## src/rtl/pattern_detect_scheduler.sv

```systemverilog
// Shares one pattern_detector between two byte requesters: round-robin grant, LSB-first
// serialization with flush/drain padding, and tag-aligned gathering of detector hits.
module pattern_detect_scheduler #(
  parameter int DET_LAT = 1
) (
  input  logic        clk,
  input  logic        rst,
  input  logic [1:0]  req_valid,
  input  logic [15:0] req_data,
  output logic [1:0]  req_ready,
  output logic        serial_pattern,
  output logic        enable,
  input  logic        pattern_detected,
  output logic        rsp_valid,
  input  logic        rsp_ready,
  output logic        rsp_id,
  output logic [7:0]  rsp_mask,
  output logic [3:0]  rsp_count,
  output logic        err
);

  typedef enum logic [2:0] {
    IDLE  = 3'd0,
    FLUSH = 3'd1,
    SHIFT = 3'd2,
    DRAIN = 3'd3,
    RESP  = 3'd4
  } state_t;

  localparam logic [2:0] DRAIN_LAST = 3'(DET_LAT - 1);
  localparam int         IW         = 3 * DET_LAT;

  state_t                   state_r, state_nxt_s;
  logic [2:0]               cnt_r, cnt_nxt_s;
  logic                     ptr_r, id_r, gnt_s, accept_s;
  logic [7:0]               shreg_r, mask_r;
  logic [3:0]               count_r;
  logic                     enable_r, sp_r, rsp_valid_r, err_r;
  logic                     enable_nxt_s, sp_nxt_s;
  logic [DET_LAT-1:0]       tag_v_r, en_d_r;
  logic [DET_LAT-1:0][2:0]  tag_idx_r;

  // State and phase counter register
  always_ff @(posedge clk) begin
    if (rst) begin
      state_r <= IDLE;
      cnt_r   <= 3'd0;
    end else begin
      state_r <= state_nxt_s;
      cnt_r   <= cnt_nxt_s;
    end
  end

  // Next-state and phase counter logic
  always_comb begin
    state_nxt_s = state_r;
    cnt_nxt_s   = cnt_r;
    case (state_r)
      IDLE: begin
        if (|req_valid) begin
          state_nxt_s = FLUSH;
          cnt_nxt_s   = 3'd0;
        end else begin
          state_nxt_s = IDLE;
        end
      end
      FLUSH: begin
        if (cnt_r == 3'd1) begin
          state_nxt_s = SHIFT;
          cnt_nxt_s   = 3'd0;
        end else begin
          cnt_nxt_s = cnt_r + 3'd1;
        end
      end
      SHIFT: begin
        if (cnt_r == 3'd7) begin
          state_nxt_s = DRAIN;
          cnt_nxt_s   = 3'd0;
        end else begin
          cnt_nxt_s = cnt_r + 3'd1;
        end
      end
      DRAIN: begin
        if (cnt_r == DRAIN_LAST) begin
          state_nxt_s = RESP;
          cnt_nxt_s   = 3'd0;
        end else begin
          cnt_nxt_s = cnt_r + 3'd1;
        end
      end
      RESP: begin
        if (rsp_ready) begin
          state_nxt_s = IDLE;
        end else begin
          state_nxt_s = RESP;
        end
      end
      default: begin
        state_nxt_s = IDLE;
        cnt_nxt_s   = 3'd0;
      end
    endcase
  end

  // Grant decode, accept pulse and next values of the registered detector drive
  always_comb begin
    gnt_s    = (&req_valid) ? ptr_r : req_valid[1];
    accept_s = (state_r == IDLE) && (|req_valid);
    if (accept_s) begin
      req_ready = gnt_s ? 2'b10 : 2'b01;
    end else begin
      req_ready = 2'b00;
    end
    enable_nxt_s = (state_nxt_s == FLUSH) || (state_nxt_s == SHIFT) || (state_nxt_s == DRAIN);
    if (state_nxt_s == SHIFT) begin
      sp_nxt_s = shreg_r[0];
    end else begin
      sp_nxt_s = 1'b0;
    end
  end

  // Datapath: capture, serialization, tag pipeline, hit accumulation and error flag
  always_ff @(posedge clk) begin
    if (rst) begin
      ptr_r       <= 1'b0;
      id_r        <= 1'b0;
      shreg_r     <= 8'h00;
      mask_r      <= 8'h00;
      count_r     <= 4'd0;
      enable_r    <= 1'b0;
      sp_r        <= 1'b0;
      rsp_valid_r <= 1'b0;
      err_r       <= 1'b0;
      tag_v_r     <= '0;
      en_d_r      <= '0;
      tag_idx_r   <= '0;
    end else begin
      enable_r    <= enable_nxt_s;
      sp_r        <= sp_nxt_s;
      rsp_valid_r <= (state_nxt_s == RESP);
      // Registered drive matches the state, so the current state/counter tags the bit on the wire
      tag_v_r     <= DET_LAT'({tag_v_r, (state_r == SHIFT)});
      tag_idx_r   <= IW'({tag_idx_r, cnt_r});
      en_d_r      <= DET_LAT'({en_d_r, enable_r});
      err_r       <= err_r | (pattern_detected & ~en_d_r[DET_LAT-1]);
      if (accept_s) begin
        ptr_r   <= ~gnt_s;
        id_r    <= gnt_s;
        shreg_r <= gnt_s ? req_data[15:8] : req_data[7:0];
        mask_r  <= 8'h00;
        count_r <= 4'd0;
      end else begin
        if (state_nxt_s == SHIFT) begin
          shreg_r <= {1'b0, shreg_r[7:1]};
        end
        if (tag_v_r[DET_LAT-1] && pattern_detected) begin
          mask_r[tag_idx_r[DET_LAT-1]] <= 1'b1;
          count_r                      <= count_r + 4'd1;
        end
      end
    end
  end

  assign enable         = enable_r;
  assign serial_pattern = sp_r;
  assign rsp_valid      = rsp_valid_r;
  assign rsp_id         = id_r;
  assign rsp_mask       = mask_r;
  assign rsp_count      = count_r;
  assign err            = err_r;

endmodule

```

## config.mk

```make
export PLATFORM = asap7
export DESIGN_NAME = pattern_detect_scheduler
export DESIGN_NICKNAME = d
export VERILOG_FILES = /design/src/rtl/pattern_detect_scheduler.sv
export SDC_FILE = /design/constraint.sdc
export NUM_CORES = 1
export LEC_CHECK = 0
export BUFFER_PORTS_ARGS = -buffer_cell BUFx3_ASAP7_75t_R
export CAP_MARGIN = 20
export CORE_MARGIN = 2
export CORE_UTILIZATION = 57
export CORNER = WC
export CTS_BUF_LIST = BUFx2_ASAP7_75t_R BUFx4_ASAP7_75t_R BUFx8_ASAP7_75t_R
export DETAILED_ROUTE_END_ITERATION = 7
export GPL_TIMING_DRIVEN = 0
export PLACE_DENSITY = 0.83
export SLEW_MARGIN = 10
export SYNTH_ARGS = -nofsm -noshare
export SYNTH_HDL_FRONTEND = slang
export SYNTH_SLANG_ARGS = --single-unit
```

## constraint.sdc

```tcl
# times in ps, capacitances in fF
create_clock -name clk -period 395 [get_ports clk]
set_input_delay 19.75 -clock clk [delete_from_list [all_inputs] [get_ports clk]]
set_output_delay 19.75 -clock clk [all_outputs]
set_load 5 [all_outputs]
```

Yosys cells after proc, flatten, opt, wreduce, memory -nomap -nowiden
Index checks and enable logic that the tools add are counted.
{ "totals": {"ff_bits": 37, "output_inout_bits": 19, "word_cells": 68} }
{ "op_classes": {"addsub": 2, "magnitude_cmp": 2, "n_eq_ne": 11, "mux": 19, "bitwise_logic": 7, "n_reduce_logical": 13} }
{ "op_table": {"columns": ["operator", "count"], "rows": [
  ["case mux 3 bit (5 select lines)", 2],
  ["two-way mux 3 bit", 8],
  ["two-way mux 8 bit", 3],
  ["equality test 3 x 2 -> 1 bit, second input constant", 4],
  ["equality test 3 x 1 -> 1 bit, second input constant", 3],
  ["equality test 3 bit, second input constant", 3],
  ["bitwise OR 8 bit", 1],
  ["logical NOT 3 bit", 2],
  ["OR reduction 2 bit", 3],
  ["adder 4 x 1 -> 4 bit, second input constant", 1],
  ["less-than comparator 3 x 4 -> 1 bit, second input constant", 1],
  ["two-way mux 2 bit", 2],
  ["NOT 1 bit", 4],
  ["AND reduction 2 bit", 2],
  ["adder 3 x 1 -> 3 bit, second input constant", 1],
  ["demux 1 bit (select 3 bit)", 1],
  [">= comparator 3 x 1 -> 1 bit, second input constant", 1],
  ["logical AND 1 bit", 3],
  ["two-way mux 1 bit", 3],
  ["logical OR 1 bit", 2],
  ["!= test 2 x 1 -> 1 bit, second input constant", 1],
  ["nonzero test 2 bit", 1],
  ["bitwise AND 1 bit", 1],
  ["bitwise OR 1 bit", 1]
]} }

Logic depth before layout (Yosys ltp)
Gate-level depths: netlist of run 1.
{ "depth": {"word_depth": 6, "ltp_mapped": 7} }

Worst setup path before layout of run 1
No wires, ideal clock.
{ "synth_path": {"path_type": "register to register", "start": "reg rsp_valid (netlist name)", "end": "reg id_r (netlist: rsp_id)", "setup_ps": 28.2, "t_arrival_ps": 351.2, "required_ps": 366.8, "path_slack_ps": 15.6, "stages_incl_launch_ff": 8, "path_buffers": 2, "cell_sequence": "DFFHQNx1 OA21x2 AND3x1 BUFx5 AND3x1 BUFx2 AO21x1 AND2x2"} }
{ "synth_rtl": {"columns": ["element", "line", "source"], "rows": [
  ["to (signal assigned)", "148", "id_r <= gnt_s;"],
  ["to (decl)", "35", "logic ptr_r, id_r, gnt_s, accept_s;"]
]} }

Final worst setup path of run 1
{ "layout_path": {"start": "reg cnt_r[1]", "end": "reg shreg_r[7]"} }
{ "layout_between": {"elab_chain_len": 5} }
{ "layout_rtl": {"columns": ["element", "line", "source"], "rows": [
  ["from (decl)", "34", "logic [2:0] cnt_r, cnt_nxt_s;"],
  ["from (signal assigned)", "50", "cnt_r <= cnt_nxt_s;"],
  ["equality test 3 bit, or another cell as far along", "76", "if (cnt_r == 3'd7) begin"],
  ["two-way mux 3 bit (on tied branches)", "76, 68, 84", null],
  ["case mux 3 bit (5 select lines) (*)", "58", "case (state_r)"],
  ["equality test 3 x 2 -> 1 bit (*)", "153", "if (state_nxt_s == SHIFT) begin"],
  ["nonzero test 2 bit (no line) (*)", null, null],
  ["to (signal assigned)", "149", "shreg_r <= gnt_s ? req_data[15:8] : req_data[7:0];"],
  ["to (signal assigned)", "154", "shreg_r <= {1'b0, shreg_r[7:1]};"],
  ["to (decl)", "36", "logic [7:0] shreg_r, mask_r;"]
]} }
Mark *: on every way between the ends. The rest lies on a longest branch, timed or not.
A chain may end at the register's enable or synchronous reset.

==> results of run 1 <==
## flip-flops by register name, indices dropped and copies added (netlist names)
register	count
enable	1
shreg_r	8
rsp_mask	8
en_d_r	1
serial_pattern	1
state_r	2
cnt_r	3
rsp_id	1
err	1
ptr_r	1
tag_v_r	1
rsp_valid	1
rsp_count	4
tag_idx_r	3
## metal layers
layer	share of wire (%)	GRT usage (%)	wire length [um]	vias to the layer above
M2	41	11.5	207	995
M4	7.2	2.06	36	26
M7	0	0	0	-
M5	5.2	2.35	26	0
M6	0	0	0	0
M1	-	-	-	825
M3	46	9.87	233	94
## cell usage in the layout (no fill, tap or decap), types with 2 or more instances in the layout
cell type / count
BUFx6f: 6
AO221x2: 2
AO21x1: 15
NAND2x1: 16
AO32x1: 2
OR3x1: 9
BUFx3: 40
BUFx2: 26
DFFHQNx1: 36
NOR2x1: 14
AND3x1: 12
NAND2x2: 2
OR2x2: 4
OA21x2: 7
INVx3: 2
AO221x1: 5
XNOR2x2: 2
OR4x1: 2
AND2x2: 17
AOI21x1: 15
BUFx8: 2
INVx1: 25
## cell families (layout without fill, tap and decap cells)
group / after synthesis / count (layout) / share of synthesized area (%)
AOI/OAI and AO/OA: 50 / 50 / 21.5
xor gates and xnor gates: 3 / 3 / 1.81
buffers and inverters: 41 / 104 / 9.69
DFF: 36 / 36 / 39.4
and+or+nand+nor: 82 / 82 / 27.6
## timing repair
item | 4_1_cts | 5_1_grt
endpoints found under the hold margin | 17 | 0
setup endpoints to repair | 2 | 10
gates resized for setup | 9 | 3
gates cloned | 0 | 0
hold buffers | 10 | 0
setup buffers | 2 | 5
pin swaps | 0 | 1
## cell usage after synthesis (2+ instances only)
cell      number
DFFHQNx1      36
INVx1         25
NAND2x1       18
AND2x2        17
AO21x1        15
AOI21x1       15
NOR2x1        14
AND3x1        13
OR3x1          9
OA21x2         7
AO221x1        5
BUFx2          5
OR2x2          4
AO221x2        2
AO32x1         2
BUFx3          2
BUFx4f         2
BUFx6f         2
INVx3          2
OR4x1          2
XNOR2x2        2
## worst paths after layout
| kind | from | end | slack, ps | cells after the start |
|---|---|---|---|---|
| max | cnt_r[1] | shreg_r[7] | 10 | 7 |
| min | req_data[14] | shreg_r[6] | 16 | 5 |
| max reg2reg | cnt_r[1] | shreg_r[7] | 10 | 7 |
| min reg2reg | rsp_mask[3] | rsp_mask[3] | 78 | 1 |
## through the flow
step | instance area, um^2 | std cells | worst slack (ps) | util, % | power [mW]
final | 33.9 | 323 | 10.1 | 77.5 | 0.268
after global routing | 33.9 | 323 | 0.274 | 77.5 | 0.277
after CTS | 33.4 | 318 | 2.25 | 76.4 | 0.265
after detailed placement | 31.5 | 300 | 9.46 | 72.1 | 0.213
after global placement | 31.5 | 300 | 9.06 | 72.1 | 0.212
after floorplan | 26.6 | 212 | 15.6 | - | 0.197
## where the power goes
| part | switching [mW] | internal (mW) |
|---|---|---|
| registers | 0.00539 | 0.102 |
| clock network | 0.0255 | 0.0234 |
| logic | 0.0535 | 0.0579 |
| total | 0.0845 | 0.183 |
## worst register-to-register path, stage by stage (launching register included)
cell and delay (ps):
DFFHQNx1 89, BUFx6f 37, INVx3 13, OR5x1 82
AO21x2 58, AND2x4 36, AO32x1 44, BUFx3 28
## layout make-up
class / count / area share (%)
multi-input combinational: 135 / 40.4
sequential: 36 / 31.0
timing repair buffer: 57 / 14.3
buffer: 12 / 4.22
tap: 48 / 4.13
inverter: 28 / 3.83
clock buffer: 7 / 2.11
==> flow_metrics.py, run 1 <==
metrics = {
    "run_status": {
        "status": "finished, final reports clean",
    },
    "floorplanning": {
        "die_w_um": 10.8,
        "rows": 24,
        "fp.dieArea_um2": 117,
        "pin_count": 41,
        "chipHeight_um": 10.8,
        "start_util_pct": 60.9,
        "core_area_um2": 43.7,
    },
    "route": {
        "first_pass_iters": 2,
        "vias": 1940,
        "antenna_left": 0,
        "wl_per_cell_um": 1.56,
        "drc": 0,
        "routed_wl_um": 503,
        "first_iter_violations": 39,
        "routed_via_density": 6.01,
    },
    "logic_synthesis": {
        "synthTopCellsByArea": "DFFHQNx1 (39%), AOI21x1 (6.6%), NAND2x1 (5.9%)",
        "yosys_warnings": 1,
        "yosys.area.top_type": "DFFHQNx1",
        "synthesis.nets": 234,
        "synthDistinctLibCells": 34,
        "synth.ff_latch_count": 36,
        "yosysSeqAreaShare_pct": 39.4,
        "synth_area_um2": 26.6,
        "netlist_instances": 212,
        "async_reset_ff_share_pct": 0,
        "avgSynthCellArea_um2": 0.126,
        "ys.flop_type": "DFFHQNx1",
        "yosysTopAreaCellShare_pct": 39.4,
    },
    "run": {
        "cap_violations": 0,
    },
    "timing": {
        "fin_skew_ps": 6.34,
        "setup_viol": 0,
        "fmax_ghz": 2.60,
        "slew_headroom_pct": 68.9,
        "maxSlewViolCount": 0,
        "hold_viol_final": 0,
        "min_period_ps": 385,
        "rsz0062_at_grt": "no",
        "fin_crit_sh_pct": 97.5,
        "fin_setup_tns_ps": 0,
        "whs_ps": 16.0,
        "worstMarginPinSlew_ps": 99.5,
    },
    "critical_path": {
        "crit_chain": "BUFx6f, INVx3, OR5x1, AO21x2, AND2x4, AO32x1, BUFx3",
        "cp-start-kind": "register",
        "critPathMaxStageDelay_ps": 89,
        "crit_fanout": 9,
        "critical_path_arrival_ps": 461,
        "worstSetupPathType": "reg -> reg",
        "critPathRequiredTime_ps": 471,
        "critPathTopFamily": "simple AND/OR/NAND/NOR gates",
        "cpMaxStageDelayCell": "DFFHQNx1",
        "end_kind": "register",
        "critPathBufInv": 3,
    },
    "final_layout": {
        "nets": 297,
        "ff_latch_area_um2": 10.5,
        "diodes": 0,
        "drive_gt1_share_pct": 43.6,
        "syn_to_final_growth_pct": 27.2,
        "multi_input_area_um2": 13.7,
        "fillers": 240,
    },
    "clock_network": {
        "clk_latency_ps": 74,
        "cts.clk_slew.worst_paths_ps": 48,
        "cts_buffers": 5,
        "h-tree-depth": 2,
        "cts_root_buf": "BUFx2",
        "tritoncts": "done",
        "clock_sinks": 36,
        "cts_max_path_buffers": 2,
    },
    "place": {
        "hpwl_um": 395,
        "port_buffers": 40,
        "gp_congestion": 0.527,
    },
    "global_routing": {
        "grt_max_degree": 11,
        "grt_usage_pct": 5.28,
        "grt_pass1_vias": 1856,
        "overflow": 0,
        "grt_pass1_wl_um": 843,
    },
    "power_and_ir_drop": {
        "irDropWorstVdd_uv": 2320,
        "powerDensity_nw_per_um2": 7920,
        "power.leakage_nw": 451,
    },
    "min_path": {
        "hold_class": "in -> reg",
    },
}
No activity file was read; power rests on OpenSTA's default activity.
==> run 2: changes to the inputs <==
CORE_UTILIZATION = 52   (was 57)
PLACE_DENSITY = 0.8   (was 0.83)
clock period = 330 ps   (was 395 ps; I/O delays follow)
==> flow_metrics.py, run 2 (synthesis gave the netlist of run 1 again) <==
metrics = {
    "run_status": {
        "status": "finished, violations left",
        "violations": "negative setup slack",
    },
    "critical_path": {
        "reg2reg_slack_ps": -43,
        "worstSetupPathType": "reg -> reg",
        "cpMaxStageDelayCell": "DFFHQNx1",
        "crit_fanout": 9,
        "critPathRequiredTime_ps": 389,
        "critical_path_arrival_ps": 432,
        "cp-start-kind": "register",
        "crit_chain": "OA21x2, AND3x1, BUFx6f, BUFx12f, BUFx2, AO32x1, BUFx3",
        "end_kind": "register",
        "critPathMaxStageDelay_ps": 93,
    },
    "place": {
        "hpwl_um": 388,
        "placed_area_um2": 31.6,
        "port_buffers": 40,
        "dp_cells": 302,
        "gp_congestion": 0.519,
    },
    "floorplanning": {
        "pin_count": 41,
        "fp.dieArea_um2": 124,
        "die_w_um": 11.2,
        "rows": 25,
        "chipHeight_um": 11.2,
        "start_util_pct": 55.8,
        "core_area_um2": 47.7,
    },
    "final_layout": {
        "syn_to_final_growth_pct": 32.5,
        "nets": 307,
        "drive_gt1_share_pct": 46.9,
        "final_cell_area_um2": 35.3,
        "final_common_cell": "BUFx3",
        "fin_cells": 336,
        "diodes": 0,
        "layout_common_cells": "BUFx3 (39), DFFHQNx1 (36), BUFx2 (33), INVx1 (25), AND2x2 (16)",
        "fillers": 266,
    },
    "global_routing": {
        "grt_max_degree": 12,
        "overflow": 0,
        "grt_pass1_wl_um": 839,
        "grt_pass1_vias": 1808,
        "grt_usage_pct": 5.10,
    },
    "timing": {
        "fin_skew_ps": 8.91,
        "worstMarginPinSlew_ps": 99.2,
        "fmax_ghz": 2.68,
        "hold_viol_final": 0,
        "fin_setup_tns_ps": -510,
        "maxSlewViolCount": 0,
        "min_period_ps": 373,
        "rsz0062_at_grt": "yes",
        "fin_crit_sh_pct": 113,
        "slew_headroom_pct": 69.0,
        "setup_slack_ps": -42.6,
        "setup_viol": 22,
    },
    "power_and_ir_drop": {
        "power.leakage_nw": 482,
        "irDropWorstVdd_uv": 2980,
        "finalPower_uw": 326,
        "powerDensity_nw_per_um2": 9250,
    },
    "clock_network": {
        "cts_buffers": 5,
        "h-tree-depth": 2,
        "cts_max_path_buffers": 2,
        "clk_latency_ps": 79,
        "cts_root_buf": "BUFx2",
        "tritoncts": "done",
        "clock_sinks": 36,
        "cts.clk_slew.worst_paths_ps": 56,
    },
    "route": {
        "routed_wl_um": 518,
        "wl_m3_um": 241,
        "wl_per_cell_um": 1.54,
        "antenna_left": 0,
        "drc": 0,
        "first_pass_iters": 4,
        "dr_wl_m4_um": 51,
        "routed_via_density": 5.99,
        "first_iter_violations": 28,
        "wl_m2_um": 201,
        "vias": 2011,
    },
    "min_path": {
        "hold_class": "in -> reg",
    },
    "run": {
        "cap_violations": 0,
    },
}
## run 2: critical path: cells and delay by family (launching register included)
kind                   cells  cell delay (ps)
buffers and inverters      4              131
and+or+nand+nor            1               40
DFF                        1               93
AOI/OAI and AO/OA          2               88
## run 2: power breakdown
part | internal (mW) | switching [mW] | total, mW
logic | 0.0794 | 0.0682 | 0.148
registers | 0.122 | 0.00638 | 0.129
clock network | 0.0161 | 0.0336 | 0.0497
## run 2: cell type report
cell class	instances	area [um^2]	share of cell area (%)
multi-input cells	135	14.1	40.0
clock inverters	2	0.131	0.372
repair buffers	68	5.95	16.9
plain buffers	11	1.39	3.92
inverters	28	1.33	3.76
clock buffers	6	0.437	1.24
well taps	50	1.46	4.13
flip-flops and latches	36	10.5	29.7
## run 2: path summary, 6_finish.rpt
| check | startpoint | endpoint | cells after the start |
|---|---|---|---|
| worst min register to register | rsp_mask[6] | rsp_mask[6] | 1 |
| worst min-delay path | req_data[12] | shreg_r[4] | 5 |
| worst max register to register | rsp_valid | shreg_r[7] | 7 |
| worst max-delay path | rsp_valid | shreg_r[7] | 7 |
## run 2: timing repair
action,4_1_cts,5_1_grt
hold buffers,10,1
endpoints found under the hold margin,26,1
gates resized for setup,25,4
setup endpoints to repair,24,28
setup buffers,14,4
pin swaps,10,6
## run 2: per-layer routing
metal	global-route usage, %	vias up	share of wire, %
M7	0	-	0
M6	0	0	0
M5	1.60	0	4.6
M4	2.66	25	9.8
M3	9.54	85	47
M2	11.1	1055	39
M1	-	846	-
## run 2: per-stage QoR
step	util, %	setup slack, ps	hold WS [ps]
finish	73.9	-42.6	9.46
global route	73.9	-54.6	5.80
CTS	73.1	-41.9	4.36
detailed placement	66.3	-56.2	78.2
global placement	66.3	-54.1	77.7
floorplan	-	-36.2	43.4
==> run 3: changes to the inputs <==
CORE_ASPECT_RATIO = 1.75   (was default)
==> flow_metrics.py, run 3 (synthesis gave the netlist of run 1 again) <==
metrics = {
    "timing": {
        "setup_viol": 20,
        "fmax_ghz": 2.66,
        "fin_skew_ps": 8.30,
        "fin_crit_sh_pct": 114,
        "maxSlewViolCount": 0,
        "fin_setup_tns_ps": -562,
        "whs_ps": 11.0,
        "hold_viol_final": 0,
        "rsz0062_at_grt": "yes",
        "min_period_ps": 376,
        "worstMarginPinSlew_ps": 100,
        "slew_headroom_pct": 68.7,
        "setup_slack_ps": -46.2,
    },
    "min_path": {
        "worstHoldPathCells": 5,
        "hold_class": "in -> reg",
    },
    "place": {
        "preCtsSetupSlack_ps": -58.9,
        "port_buffers": 40,
        "gp_congestion": 0.526,
        "hpwl_um": 400,
        "placed_area_um2": 32.2,
    },
    "run": {
        "cap_violations": 0,
    },
    "route": {
        "antenna_left": 0,
        "first_iter_violations": 66,
        "routed_wl_um": 543,
        "wl_per_cell_um": 1.55,
        "drc": 0,
        "first_pass_iters": 5,
        "routed_via_density": 5.71,
        "vias": 2004,
    },
    "floorplanning": {
        "die_w_um": 9.41,
        "core_area_um2": 49.1,
        "pin_count": 41,
        "start_util_pct": 54.3,
        "chipHeight_um": 13.5,
        "rows": 34,
        "fp.dieArea_um2": 127,
    },
    "final_layout": {
        "drive_gt1_share_pct": 46.3,
        "layout_common_cells": "BUFx3 (39), DFFHQNx1 (36), BUFx2 (27), INVx1 (25), AND2x2 (16)",
        "multi_input_area_um2": 14.0,
        "final_cell_area_um2": 36.2,
        "final_common_cell": "BUFx3",
        "diodes": 0,
        "ff_latch_area_um2": 10.5,
        "nets": 305,
        "fillers": 245,
        "syn_to_final_growth_pct": 35.7,
    },
    "global_routing": {
        "grt_pass1_wl_um": 898,
        "grt_max_degree": 11,
        "overflow": 0,
        "grt_pass1_vias": 1984,
        "grt_usage_pct": 5.39,
    },
    "power_and_ir_drop": {
        "pwr-share-clk_pct": 17.5,
        "p_sw_uw": 108,
        "powerDensity_nw_per_um2": 9430,
        "p_seq_share_pct": 37.7,
        "combPwrFrac_pct": 44.8,
        "internal_power_uw": 232,
        "power.leakage_nw": 495,
        "irDropWorstVdd_uv": 4270,
        "netSwitchingFraction_pct": 31.7,
    },
    "clock_network": {
        "cts_buffers": 5,
        "clk_latency_ps": 77,
        "clock_sinks": 36,
        "cts_max_path_buffers": 2,
        "h-tree-depth": 2,
        "cts.clk_slew.worst_paths_ps": 51,
        "cts_root_buf": "BUFx2",
        "tritoncts": "done",
    },
    "critical_path": {
        "end_kind": "output port",
        "crit_fanout": 4,
        "critPathRequiredTime_ps": 314,
        "cp-start-kind": "register",
        "worstSetupPathType": "reg -> out",
        "rr_worst_depth": 6,
        "critical_path_arrival_ps": 360,
    },
    "run_status": {
        "status": "finished, violations left",
        "violations": "negative setup slack",
    },
}
## run 3: final timing paths
check | slack, ps | start | endpoint
hold / removal | 11 | req_data[13] | shreg_r[5]
setup / recovery | -46 | rsp_valid | req_ready[0]
hold reg to reg | 78 | rsp_mask[5] | rsp_mask[5]
setup reg to reg | -41 | cnt_r[1] | shreg_r[4]
## run 3: stage by stage
stage | total power [mW] | util, % | cells
after global routing | 0.353 | 73.7 | 351
after CTS | 0.332 | 72.4 | 349
after detailed placement | 0.256 | 65.5 | 320
after floorplan | 0.236 | - | 212
after global placement | 0.255 | 65.5 | 320
final | 0.341 | 73.7 | 351
## run 3: metal layers
metal	global-route usage, %	vias up	wire [um]
M7	0	-	0
M6	0	0	0
M5	1.97	0	21
M4	2.36	20	48
M3	12.0	94	286
M2	9.61	1049	185
M1	-	841	-
## run 3: area by class of cell
cell class | count | share of cell area, %
repair buffers | 67 | 17.5
inverters | 28 | 3.67
multi-input cells | 135 | 38.8
flip-flops and latches | 36 | 29.0
clock buffers | 7 | 1.98
well taps | 68 | 5.48
plain buffers | 10 | 3.59
## run 3: worst max-delay path, cell delays in order, from the launching register on
cell      delay [ps]
DFFHQNx1          93
OA21x2            40
AND3x1            41
BUFx6f            31
BUFx12f           24
AND2x4            25
BUFx6f            27
## run 3: timing repair
action	in CTS	in global routing
gates cloned	0	1
gates resized for setup	25	12
setup buffers	13	4
hold buffers	11	0
pin swaps	9	7
setup endpoints to repair	24	28
hold endpoints to repair	20	0
## run 3: power by group through the flow
stage | registers, mW | logic (mW) | clock network [mW]
6_report | 0.129 | 0.153 | 0.0595
5_1_grt | 0.129 | 0.159 | 0.0644
4_1_cts | 0.129 | 0.143 | 0.0602
3_5_place_dp | 0.133 | 0.123 | 0
3_3_place_gp | 0.133 | 0.123 | 0
2_1_floorplan | 0.132 | 0.105 | 0
